==> config.mk <==
export PLATFORM = asap7
export DESIGN_NAME = ifid_queue
export DESIGN_NICKNAME = d
export VERILOG_FILES = /design/src/rtl/ifq_pkg.sv /design/src/rtl/ifq_ptr.sv /design/src/rtl/ifid_queue.sv
export SDC_FILE = /design/constraint.sdc
export NUM_CORES = 1
export LEC_CHECK = 0
export BUFFER_PORTS_ARGS = -buffer_cell BUFx2_ASAP7_75t_R
export CAP_MARGIN = 30
export CORE_UTILIZATION = 54
export CORNER = BC
export DETAILED_ROUTE_END_ITERATION = 8
export PLACE_DENSITY = 0.78
export SYNTH_ARGS = -nofsm -noshare
export SYNTH_HDL_FRONTEND = slang
export SYNTH_SLANG_ARGS = --single-unit
==> constraint.sdc <==
# times in ps, capacitances in fF
create_clock -name clk -period 180 [get_ports clk]
set_input_delay 0 -clock clk [delete_from_list [all_inputs] [get_ports clk]]
set_output_delay 0 -clock clk [all_outputs]
set_load 2 [all_outputs]
==> src/rtl/ifq_pkg.sv <==
// ifq_pkg: shared types and default sizes for the fetch-to-decode instruction queue.
package ifq_pkg;

    localparam int IFQ_DEPTH = 4;
    localparam int IFQ_AW    = 64;
    localparam int IFQ_IW    = 32;

    // One queued fetch result at the default address/instruction widths.
    typedef struct packed {
        logic [IFQ_AW-1:0] pc;
        logic [IFQ_IW-1:0] instr;
    } ifq_entry_t;

endpackage

==> src/rtl/ifq_ptr.sv <==
// ifq_ptr: wrap-around queue pointer with async active-low reset,
// synchronous clear and increment enable. Wraps naturally at 2**W.
module ifq_ptr #(
    parameter int W = 2
) (
    input  logic         clk,
    input  logic         rst_n,
    input  logic         clr,
    input  logic         inc,
    output logic [W-1:0] ptr
);

    // Pointer register: clear has priority over increment.
    always_ff @(posedge clk or negedge rst_n) begin
        if (!rst_n) begin
            ptr <= {W{1'b0}};
        end else if (clr) begin
            ptr <= {W{1'b0}};
        end else if (inc) begin
            ptr <= ptr + W'(1);
        end else begin
            ptr <= ptr;
        end
    end

endmodule

==> src/rtl/ifid_queue.sv <==
// ifid_queue: FIFO of {PC, instruction} pairs between fetch and decode.
// Optional feature macro: IFQ_BYPASS_EN (empty-queue fall-through from fetch
// to decode in the same cycle). Without it, a push is visible one cycle later.
module ifid_queue
    import ifq_pkg::*;
#(
    parameter int DEPTH = IFQ_DEPTH,
    parameter int AW    = IFQ_AW,
    parameter int IW    = IFQ_IW
) (
    input  logic                   clk,
    input  logic                   reset,
    input  logic                   push_F,
    input  logic [AW-1:0]          pc_F,
    input  logic [IW-1:0]          instr_F,
    output logic                   ready_F,
    output logic                   valid_D,
    output logic [AW-1:0]          pc_D,
    output logic [IW-1:0]          instr_D,
    input  logic                   pop_D,
    input  logic                   flush,
    output logic [$clog2(DEPTH):0] count
);

    localparam int PW = $clog2(DEPTH);
    localparam int CW = PW + 1;

    typedef struct packed {
        logic [AW-1:0] pc;
        logic [IW-1:0] instr;
    } entry_t;

    // Storage is deliberately not reset; valid_D gates its visibility.
    entry_t        mem [DEPTH];
    logic [PW-1:0] rd_ptr;
    logic [PW-1:0] wr_ptr;

    logic flush_eff;
    logic empty;
    logic byp;
    logic byp_pop;
    logic push_fire;
    logic pop_fire;
    logic wr_inc;
    logic rd_inc;

    // Flush means nothing while reset is asserted.
    assign flush_eff = flush & reset;
    assign empty     = (count == CW'(0));

`ifdef IFQ_BYPASS_EN
    assign byp = reset & ~flush & empty & push_F;
`else
    assign byp = 1'b0;
`endif

    // A full queue refuses pushes even if decode pops this cycle, so ready_F
    // never depends on pop_D.
    assign ready_F   = ~flush_eff & (count < CW'(DEPTH));
    assign push_fire = push_F & ready_F;
    assign pop_fire  = valid_D & pop_D;
    // A bypassed entry consumed in the same cycle is never stored.
    assign byp_pop   = byp & pop_D;
    assign wr_inc    = push_fire & ~byp_pop;
    assign rd_inc    = pop_fire & ~byp_pop;

    // Head presentation: stored head first, fetch fall-through when empty, else zero.
    always_comb begin
        valid_D = 1'b0;
        pc_D    = {AW{1'b0}};
        instr_D = {IW{1'b0}};
        if (flush_eff) begin
            valid_D = 1'b0;
        end else if (!empty) begin
            valid_D = 1'b1;
            pc_D    = mem[rd_ptr].pc;
            instr_D = mem[rd_ptr].instr;
        end else if (byp) begin
            valid_D = 1'b1;
            pc_D    = pc_F;
            instr_D = instr_F;
        end else begin
            valid_D = 1'b0;
        end
    end

    ifq_ptr #(.W(PW)) u_wr_ptr (
        .clk   (clk),
        .rst_n (reset),
        .clr   (flush_eff),
        .inc   (wr_inc),
        .ptr   (wr_ptr)
    );

    ifq_ptr #(.W(PW)) u_rd_ptr (
        .clk   (clk),
        .rst_n (reset),
        .clr   (flush_eff),
        .inc   (rd_inc),
        .ptr   (rd_ptr)
    );

    // Entry write at the write pointer on an accepted, stored push.
    always_ff @(posedge clk) begin
        if (wr_inc && !flush_eff) begin
            mem[wr_ptr] <= '{pc: pc_F, instr: instr_F};
        end else begin
            mem[wr_ptr] <= mem[wr_ptr];
        end
    end

    // Occupancy counter: flush clears, simultaneous push and pop hold.
    always_ff @(posedge clk or negedge reset) begin
        if (!reset) begin
            count <= CW'(0);
        end else if (flush_eff) begin
            count <= CW'(0);
        end else begin
            case ({wr_inc, rd_inc})
                2'b10:   count <= count + CW'(1);
                2'b01:   count <= count - CW'(1);
                default: count <= count;
            endcase
        end
    end

endmodule

==> results.cfg, run 1 <==
[synth]
synth.distinct_cells = 26
avgSynthCellArea_um2 = 0.129
synth_top_cell_by_area = DFFHQNx1
synth_area_um2 = 263
synth_area_leaders = DFFHQNx1 43%, AO21x1 13%, NOR2x1 13%
yosys_warnings = 1
synthArstFlopShare_pct = 1.79
synth_ff_type = DFFHQNx1
netlist_instances = 2037
synth-seq-cells = 391
ys_seq_area_share_pct = 43.5
synth_top_area_share_pct = 42.5

[layout]
n_fill_cell = 1976
antenna_cells = 0
fin_area_um2 = 350
regArea_um2 = 115
area_growth_pct = 32.8
nets = 2932
fin_util_pct = 72.6
multi_input_area_um2 = 125
instances_no_fill = 3005
layout-drive-gt1-share_pct = 47.3

[route]
post_drt_wl_per_cell_um = 2.24
antenna_left = 0
vias = 21400
dr.pass1.iters = 5
routed_wl_um = 6720
drt_iter0_drc = 521
drc_errors = 0
vias_per_cell = 7.13

[setup_path]
critPathSlowestCell = DFFASRHQNx1
cp_num_buf_inv = 4
startpoint_type = flip-flop
crit_chain = BUFx6f -> BUFx12f -> BUFx12f -> NAND2x1 -> OA211x2 -> OA21x2 -> BUFx3
cp_top_family = buffers and inverters
required_ps = 180
path_max_fanout = 13
rr_endpoint = mem[0][70]$_DFFE_PP_
cpPeakStageDelay_ps = 46
cp-end-kind = output port
rrSetupSlack_ps = -22
worstPathArrival_ps = 241
timing.rr.start = count[2]$_DFFE_PN0P_
r2r_cells = 7
cpMostUsedCell = BUFx12f
crit_type = flip-flop to output port

[die]
die_area_um2 = 580
rows = 81
io_pins = 202
die_y_um = 24.1
initial_utilization_pct = 54.7
fp.dieW_um = 24.1
core-area_um2 = 482

[clocking]
cts.sinks = 391
clock_latency_ps = 71
clock-root-buffer = BUFx8
htree_num_levels = 1
clock_path_buffers = 3
cts_tree = done
clk_pin_slew_ps = 21
cts_inserted_buffers = 21

[grt]
grt_pass1_wl_um = 9520
grt_overflow_total = 0
grt_start_max_net_pins = 49
grt_use_total_pct = 12.2
grt_pass1_vias = 19200

[placement]
dp_slack_ps = -8.65
place_inst = 2353
placed_cell_area_um2 = 276
place_congestion = 0.558
dp_hpwl_um = 3400
portBuffers = 201

[sta]
fin_crit_sh_pct = 134
worst_slew_margin_rel_pct = 79.1
rsz0062_at_grt = yes
finalSetupViolCount = 476
hold_slack_ps = 4.00
fin_crit_ps = 241
report.final.slew_viol_count = 0
fin_setup_tns_ps = -9054
worst_slew_pin_slew_ps = 66.9
setup_ws_ps = -61.3
fmax_mhz = 4140
fin_skew_ps = 8.54
hold_viol = 0

[pwr]
total_leakage_power_nw = 231
finalPower_mw = 21.7
p_per_area_mw_per_mm2 = 62000
irDropWorstVdd_uv = 31000

[worst_hold_path]
worst_hold_path.endpoint = mem[2][15]$_DFFE_PP_
hold_start = instr_F[15]
hp-class = primary input to flip-flop
min_path_cells = 7

[job]
cap_violations = 0

[outcome]
status = finished with violations
failed_checks = setup timing
cell type report:
class / count / share of cell area, %
Clock buffer: 34 / 2.33
Multi-Input combinational cell: 1285 / 35.7
Tap cell: 162 / 1.35
Clock inverter: 2 / 0.129
Tie cell: 7 / 0.0876
Sequential cell: 391 / 32.8
Timing Repair Buffer: 922 / 25.0
Inverter: 202 / 2.56
placed cells by master (no fill, tap or decap), types with 7 or more instances in the layout:
cell type	synthesis	final
BUFx4f	0	38
NOR2x1	385	314
DFFASRHQNx1	7	7
TIEHIx1	1	7
BUFx6f	0	66
BUFx12f	40	64
NAND2x2	0	12
BUFx16f	0	18
NOR2x2	0	71
NAND2x1	194	182
BUFx4	0	9
INVx1	201	200
OA21x2	98	98
AO21x1	387	387
OA211x2	193	193
BUFx3	46	117
BUFx2	72	637
DFFHQNx1	384	384
metal layers:
metal | wire length [um] | track usage (%) | up-vias
M1 | - | - | 8245
M2 | 2330 | 28.2 | 11400
M3 | 3430 | 26.1 | 1555
M4 | 790 | 2.43 | 172
M5 | 167 | 2.22 | 2
M6 | 0 | 0 | 2
M7 | 1 | 0 | -
tightest hold or removal path, delay by kind of cell:
family / cells / cell delay, ps
compound gates: 1 / 15
buf+inv: 6 / 73
Yosys cell counts (7+ instances only):
| library cell | instances |
|---|---|
| DFFHQNx1 | 384 |
| NAND2x1 | 194 |
| NOR2x1 | 385 |
| DFFASRHQNx1 | 7 |
| BUFx12f | 40 |
| OA21x2 | 98 |
| BUFx2 | 72 |
| INVx1 | 201 |
| AO21x1 | 387 |
| OA211x2 | 193 |
| BUFx3 | 46 |
cells by family after synthesis:
group	count (synthesis)	share of synthesized area (%)
adders and majority gates	1	0.0775
other	1	0.0166
xor gates and xnor gates	1	0.0609
DFF	391	43.5
AOI/OAI and AO/OA	679	25.2
buffers and inverters	360	10.9
and+or+nand+nor	604	20.2
state kept, by name (all words and copies together), names as in the netlist:
name and flops:
count 3, u_rd_ptr.ptr 2, mem 384, u_wr_ptr.ptr 2
how the worst max path moves through the flow:
stage	startpoint	end	slack (ps)	depth (start not counted)
after floorplan	count[2]$_DFFE_PN0P_	count[1]$_DFFE_PN0P_	-22	5
final	u_rd_ptr.ptr[0]$_DFFE_PN0P_	instr_D[8]	-61	7
after global placement	count[2]$_DFFE_PN0P_	count[1]$_DFFE_PN0P_	-7	5
after detailed placement	count[2]$_DFFE_PN0P_	count[1]$_DFFE_PN0P_	-9	5
after global routing	u_rd_ptr.ptr[0]$_DFFE_PN0P_	instr_D[4]	-70	7
after CTS	u_rd_ptr.ptr[1]$_DFFE_PN0P_	pc_D[37]	-60	5
timing repair:
| action | CTS | global route |
|---|---|---|
| setup buffers | 14 | 21 |
| setup endpoints to repair | 125 | 471 |
| hold endpoints to repair | 398 | 25 |
| pin swaps | 44 | 27 |
| resized for setup | 169 | 212 |
| hold buffers | 485 | 26 |
| cloned | 21 | 50 |
power by group:
part	switching (mW)	internal, mW	leakage [nW]
clock	1.16	1.25	8.09
sequential	1.51	6.45	60.1
combinational	4.78	6.52	162
Note: power is estimated with default switching activity, not from simulation.
==> run 2, diff against run 1 <==
--- a/config.mk
+++ b/config.mk
@@ -9,8 +9,9 @@
 export CAP_MARGIN = 30
 export CORE_UTILIZATION = 54
 export CORNER = BC
+export CTS_CLUSTER_SIZE = 12
 export DETAILED_ROUTE_END_ITERATION = 8
-export PLACE_DENSITY = 0.78
+export PLACE_DENSITY = 0.88
 export SYNTH_ARGS = -nofsm -noshare
 export SYNTH_HDL_FRONTEND = slang
 export SYNTH_SLANG_ARGS = --single-unit
==> run 2 against run 1 <==
  * The flow still finishes with violations (setup timing)
  * Via count up 2.4%
  * Register-to-register slack about the same
  * Power up 3.1%
  * Hold slack better by 4.3 ps
  * Cell count down 0.80%
  * Clock skew down 2.7 ps
  * Non-clock buffer count down 33
  * Routed wire length up 7.8%
  * Critical path depth down 2
  * Combinational power about the same
  * Sequential power up 0.5%
  * Largest cell class unchanged
==> results.cfg, run 2 (synthesized netlist as in run 1, its figures left out) <==
[placement]
dp_slack_ps = -9.89
portBuffers = 201
place_congestion = 0.548
place_inst = 2367
placed_cell_area_um2 = 278
dp_hpwl_um = 3450

[sta]
setup_ws_ps = -76.7
fin_crit_ps = 257
fin_skew_ps = 5.84
fmax_mhz = 3900
rsz0062_at_grt = yes
hold_viol = 0
hold_slack_ps = 8.29
report.final.slew_viol_count = 0
finalSetupViolCount = 474
worst_slew_margin_rel_pct = 75.7
fin_crit_sh_pct = 143
worst_slew_pin_slew_ps = 77.6

[clocking]
htree_num_levels = 2
clk_pin_slew_ps = 10
cts_inserted_buffers = 38
clock-root-buffer = BUFx8
cts.sinks = 391
clock_latency_ps = 69
cts_tree = done
clock_path_buffers = 3

[die]
rows = 81
core-area_um2 = 482
die_area_um2 = 580
initial_utilization_pct = 54.7
die_y_um = 24.1
fp.dieW_um = 24.1
io_pins = 202

[worst_hold_path]
min_path_cells = 7
hp-class = primary input to flip-flop

[setup_path]
worstPathArrival_ps = 257
critPathSlowestCell = OA211x2
startpoint_type = flip-flop
cp-end-kind = output port
required_ps = 180
path_max_fanout = 36
cpPeakStageDelay_ps = 48
crit_type = flip-flop to output port
crit_chain = INVx2 -> BUFx12f -> OA211x2 -> OA21x2 -> BUFx6f
r2r_cells = 8

[route]
vias = 21900
drt_iter0_drc = 515
antenna_left = 0
post_drt_wl_per_cell_um = 2.43
route.m3.wl_um = 3840
m4WireLength_um = 947
routed_wl_um = 7250
wl_m2_um = 2230
vias_per_cell = 7.36
drc_errors = 0
dr.pass1.iters = 4

[layout]
nets = 2917
layout-drive-gt1-share_pct = 45.5
largest_register_ffs = 384
layout_commonest_cell = BUFx2
largest-register = mem
top_regs = mem: 384 flops, count: 3 flops
most-common-layout-cells = 641 x BUFx2, 387 x AO21x1, 384 x DFFHQNx1
area_growth_pct = 31.6
n_fill_cell = 1683
fin_area_um2 = 347
instances_no_fill = 2981
antenna_cells = 0

[outcome]
status = finished with violations
failed_checks = setup timing

[grt]
grt_use_total_pct = 12.6
grt_overflow_total = 0
grt_pass1_wl_um = 9740
grt_start_max_net_pins = 43
grt_pass1_vias = 19800

[pwr]
finalPower_mw = 22.3
total_leakage_power_nw = 227
irDropWorstVdd_uv = 38700
p_per_area_mw_per_mm2 = 64500

[job]
cap_violations = 0
==> run 2: cell types whose count changed in the layout (fill, tap and decap cells not counted), moves of 11 or more <==
cell     change
BUFx12f     -17
BUFx16f     +18
BUFx3       -24
BUFx4f      -11
BUFx6f      +12
NOR2x1      +32
NOR2x2      -32
==> run 2: path summary, 6_finish.rpt <==
kind                                             start                          end  slack, ps
min                                           pc_F[32]         mem[2][64]$_DFFE_PP_          8
max in group asynchronous                        reset         count[0]$_DFFE_PN0P_        135
min in group asynchronous                        reset  u_rd_ptr.ptr[0]$_DFFE_PN0P_          9
max                        u_rd_ptr.ptr[1]$_DFFE_PN0P_                     pc_D[36]        -77
min reg2reg                       mem[1][91]$_DFFE_PP_         mem[1][91]$_DFFE_PP_         49
max reg2reg                       count[2]$_DFFE_PN0P_         mem[1][88]$_DFFE_PP_        -23
==> run 2: layout make-up <==
cell class	instances	area, um2	area share [%]
multi-input cells	1286	123	35.5
flip-flops and latches	391	115	33.1
repair buffers	889	82.1	23.7
clock buffers	44	13.0	3.75
inverters	202	8.88	2.56
well taps	162	4.72	1.36
tie cells	7	0.306	0.0884
==> run 2: power breakdown <==
part | total (mW) | switching [mW] | leakage, nW | internal (mW)
Clock | 3.33 | 1.30 | 13.0 | 2.03
Sequential | 8.00 | 1.51 | 60.1 | 6.48
Combinational | 11.0 | 4.82 | 154 | 6.20
Total | 22.3 | 7.63 | 227 | 14.7
==> run 2: repair_timing <==
action | in CTS | in global routing
gates cloned | 3 | 47
hold endpoints to repair | 398 | 14
endpoints found under the setup margin | 358 | 478
setup buffers | 6 | 13
gates resized for setup | 45 | 231
hold buffers | 487 | 14
pin swaps | 4 | 29
==> run 2: per-layer routing <==
layer  part of all wire [%]  GRT usage [%]  vias to the layer above
M1                        -              -                     8207
M2                       31           27.4                    11600
M3                       53           27.8                     1897
M4                       13           2.78                      237
M5                      3.0           3.08                        8
M6                    0.041              0                        4
M7                     0.11              0                        -
==> run 2: through the flow <==
step	utilization (%)	TNS, ps
final	71.9	-10325
after global routing	71.9	-12315
after CTS	68.4	-8208
after detailed placement	57.7	-416
after global placement	57.7	-40.1
after floorplan	-	-37.3
==> run 2: critical path: cells and delay by family (launching register included) <==
| family | cells | cell delay [ps] |
|---|---|---|
| AOI/OAI and AO/OA | 2 | 67 |
| DFF | 1 | 48 |
| buffers and inverters | 3 | 48 |
==> run 3, diff against run 2 <==
==> constraint.sdc (replaced) <==
# times in ps, capacitances in fF
create_clock -name clk -period 180 [get_ports clk]
set_input_delay 54 -clock clk [delete_from_list [all_inputs] [get_ports clk]]
set_output_delay 54 -clock clk [all_outputs]
set_load 2 [all_outputs]
==> run 3 against run 2 <==
  * The flow still finishes with violations (setup timing)
  * Cell count fell by 16%
  * Clock power hardly changed
  * Hold slack got worse by 5.1 ps
  * Via count down 16%
  * Sequential share of layout area rose by 4.6 points
  * Count of clock-buffer cells in the layout up 3
  * Final area shrank 12%
  * Critical endpoint is now pc_D[48]
  * Largest cell class unchanged
  * Largest power group unchanged
==> results.cfg, run 3 (synthesized netlist as in run 1, its figures left out) <==
[pwr]
p_seq_share_pct = 37.1
swShare_pct = 33.1
finalPower_mw = 21.2
pwr-share-clk_pct = 15.7
p_int_mw = 14.2
pwr-share-comb_pct = 47.2
p_per_area_mw_per_mm2 = 69700
total_leakage_power_nw = 196
switchingPower_mw = 7.01
irDropWorstVdd_uv = 34600

[clocking]
htree_num_levels = 2
cts_tree = done
clk_pin_slew_ps = 9
clock_path_buffers = 3
clock-root-buffer = BUFx8
clock_latency_ps = 69
cts.sinks = 391
cts_inserted_buffers = 38

[route]
post_drt_wl_per_cell_um = 2.20
routed_wl_um = 5500
antenna_left = 0
vias_per_cell = 7.35
vias = 18400
drc_errors = 0
drt_iter0_drc = 473
dr.pass1.iters = 4

[placement]
place_congestion = 0.545
dp_slack_ps = -58.8
placed_cell_area_um2 = 278
portBuffers = 201
dp_hpwl_um = 3570

[layout]
area_growth_pct = 15.5
layout-drive-gt1-share_pct = 33.0
nets = 2432
antenna_cells = 0
top_regs = mem: 384 flops, count: 3 flops
largest_register_ffs = 384
fin_area_um2 = 304
most-common-layout-cells = 387 x AO21x1, 384 x DFFHQNx1, 376 x NOR2x1
layout_commonest_cell = AO21x1
largest-register = mem

[die]
fp.dieW_um = 24.1
core-area_um2 = 482
die_area_um2 = 580
die_y_um = 24.1
io_pins = 202
rows = 81
initial_utilization_pct = 54.7

[sta]
report.final.slew_viol_count = 0
fin_skew_ps = 6.02
fin_crit_ps = 302
fin_crit_sh_pct = 168
fmax_mhz = 3320
finalSetupViolCount = 487
hold_viol = 0
worst_slew_pin_slew_ps = 56.5
worst_slew_margin_rel_pct = 82.3
setup_ws_ps = -122
rsz0062_at_grt = yes

[setup_path]
crit_chain = BUFx6f -> BUFx12f -> BUFx12f -> NAND2x1 -> OA211x2 -> OA21x2 -> BUFx2
cp_num_buf_inv = 4
required_ps = 126
startpoint_type = flip-flop
cp-end-kind = output port
cp_top_family = buffers and inverters
critPathSlowestCell = DFFASRHQNx1
worstPathArrival_ps = 248
cpMostUsedCell = BUFx12f
path_max_fanout = 15
rrSetupSlack_ps = -38
cpPeakStageDelay_ps = 41
crit_type = flip-flop to output port

[outcome]
status = finished with violations
failed_checks = setup timing

[grt]
grt_pass1_vias = 16800
grt_start_max_net_pins = 34
grt_pass1_wl_um = 8380
grt_use_total_pct = 10.9
grt_overflow_total = 0

[worst_hold_path]
hp-class = primary input to flip-flop

[job]
cap_violations = 0
==> run 3: cell count changes in the layout (fill, tap and decap cells not counted), moves of 4 or more <==
cell,before,now
BUFx12f,47,26
BUFx2,641,201
BUFx3,93,101
BUFx4,5,0
BUFx4f,27,12
BUFx6f,78,70
NAND2x1,186,190
NAND2x2,8,4
NOR2x1,346,376
NOR2x2,39,9
==> run 3: cell type report <==
| cell class | count | area [um2] |
|---|---|---|
| multi-input cells | 1285 | 121 |
| well taps | 162 | 4.72 |
| fillers | 2055 | 178 |
| repair buffers | 405 | 41.6 |
| flip-flops and latches | 391 | 115 |
| inverters | 202 | 8.95 |
| clock buffers | 47 | 13.2 |
| tie cells | 7 | 0.306 |
==> run 3: routing by layer <==
layer	wire [um]	GRT usage (%)
M6	0	0
M3	2600	21.6
M7	0	0
M4	624	2.37
M2	2110	26.6
M5	159	2.59
==> run 3: worst register-to-register path: stages (launching register included) <==
cell,delay [ps]
DFFASRHQNx1,42
BUFx3,20
BUFx6f,15
AND2x4,18
AND4x2,35
BUFx6f,19
BUFx12f,24
NOR2x1,22
AO21x1,17
==> run 3: worst paths after layout <==
path                       depth (start not counted)                        start                          end
max                                                7  u_rd_ptr.ptr[0]$_DFFE_PN0P_                     pc_D[48]
min                                                2                     pc_F[54]         mem[3][86]$_DFFE_PP_
max reg2reg                                        8         count[2]$_DFFE_PN0P_         mem[0][64]$_DFFE_PP_
min reg2reg                                        2         mem[1][30]$_DFFE_PP_         mem[1][30]$_DFFE_PP_
max in group asynchronous                          3                        reset  u_rd_ptr.ptr[0]$_DFFE_PN0P_
min in group asynchronous                          3                        reset         count[1]$_DFFE_PN0P_
==> run 3: what timing repair did <==
item,CTS,global route
setup buffers,1,12
pin swaps,8,8
hold buffers,44,9
hold endpoints to repair,113,15
endpoints found under the setup margin,478,482
cloned,12,9
gates resized for setup,122,50
==> run 3: per-stage QoR <==
| stage | util [%] | hold WS, ps | std cells | setup TNS, ps |
|---|---|---|---|---|
| 5_1_grt | 63.1 | 0.00757 | 2499 | -23795 |
| 4_1_cts | 62.2 | 0.0297 | 2470 | -15126 |
| 2_1_floorplan | - | 37.1 | 2043 | -2678 |
| 3_3_place_gp | 57.6 | 48.7 | 2366 | -21342 |
| 3_5_place_dp | 57.6 | 48.8 | 2366 | -22556 |
| 6_report | 63.1 | 3.19 | 2499 | -21059 |
==> run 3: power groups by stage <==
stage               Clock [mW]  Combinational [mW]  Sequential, mW
finish                    3.32                10.0            7.86
detailed placement           0                9.14            7.92
CTS                       3.33                9.74            7.84
floorplan                    0                7.88            7.82
global placement             0                9.02            7.88
global route              3.44                10.4            7.95
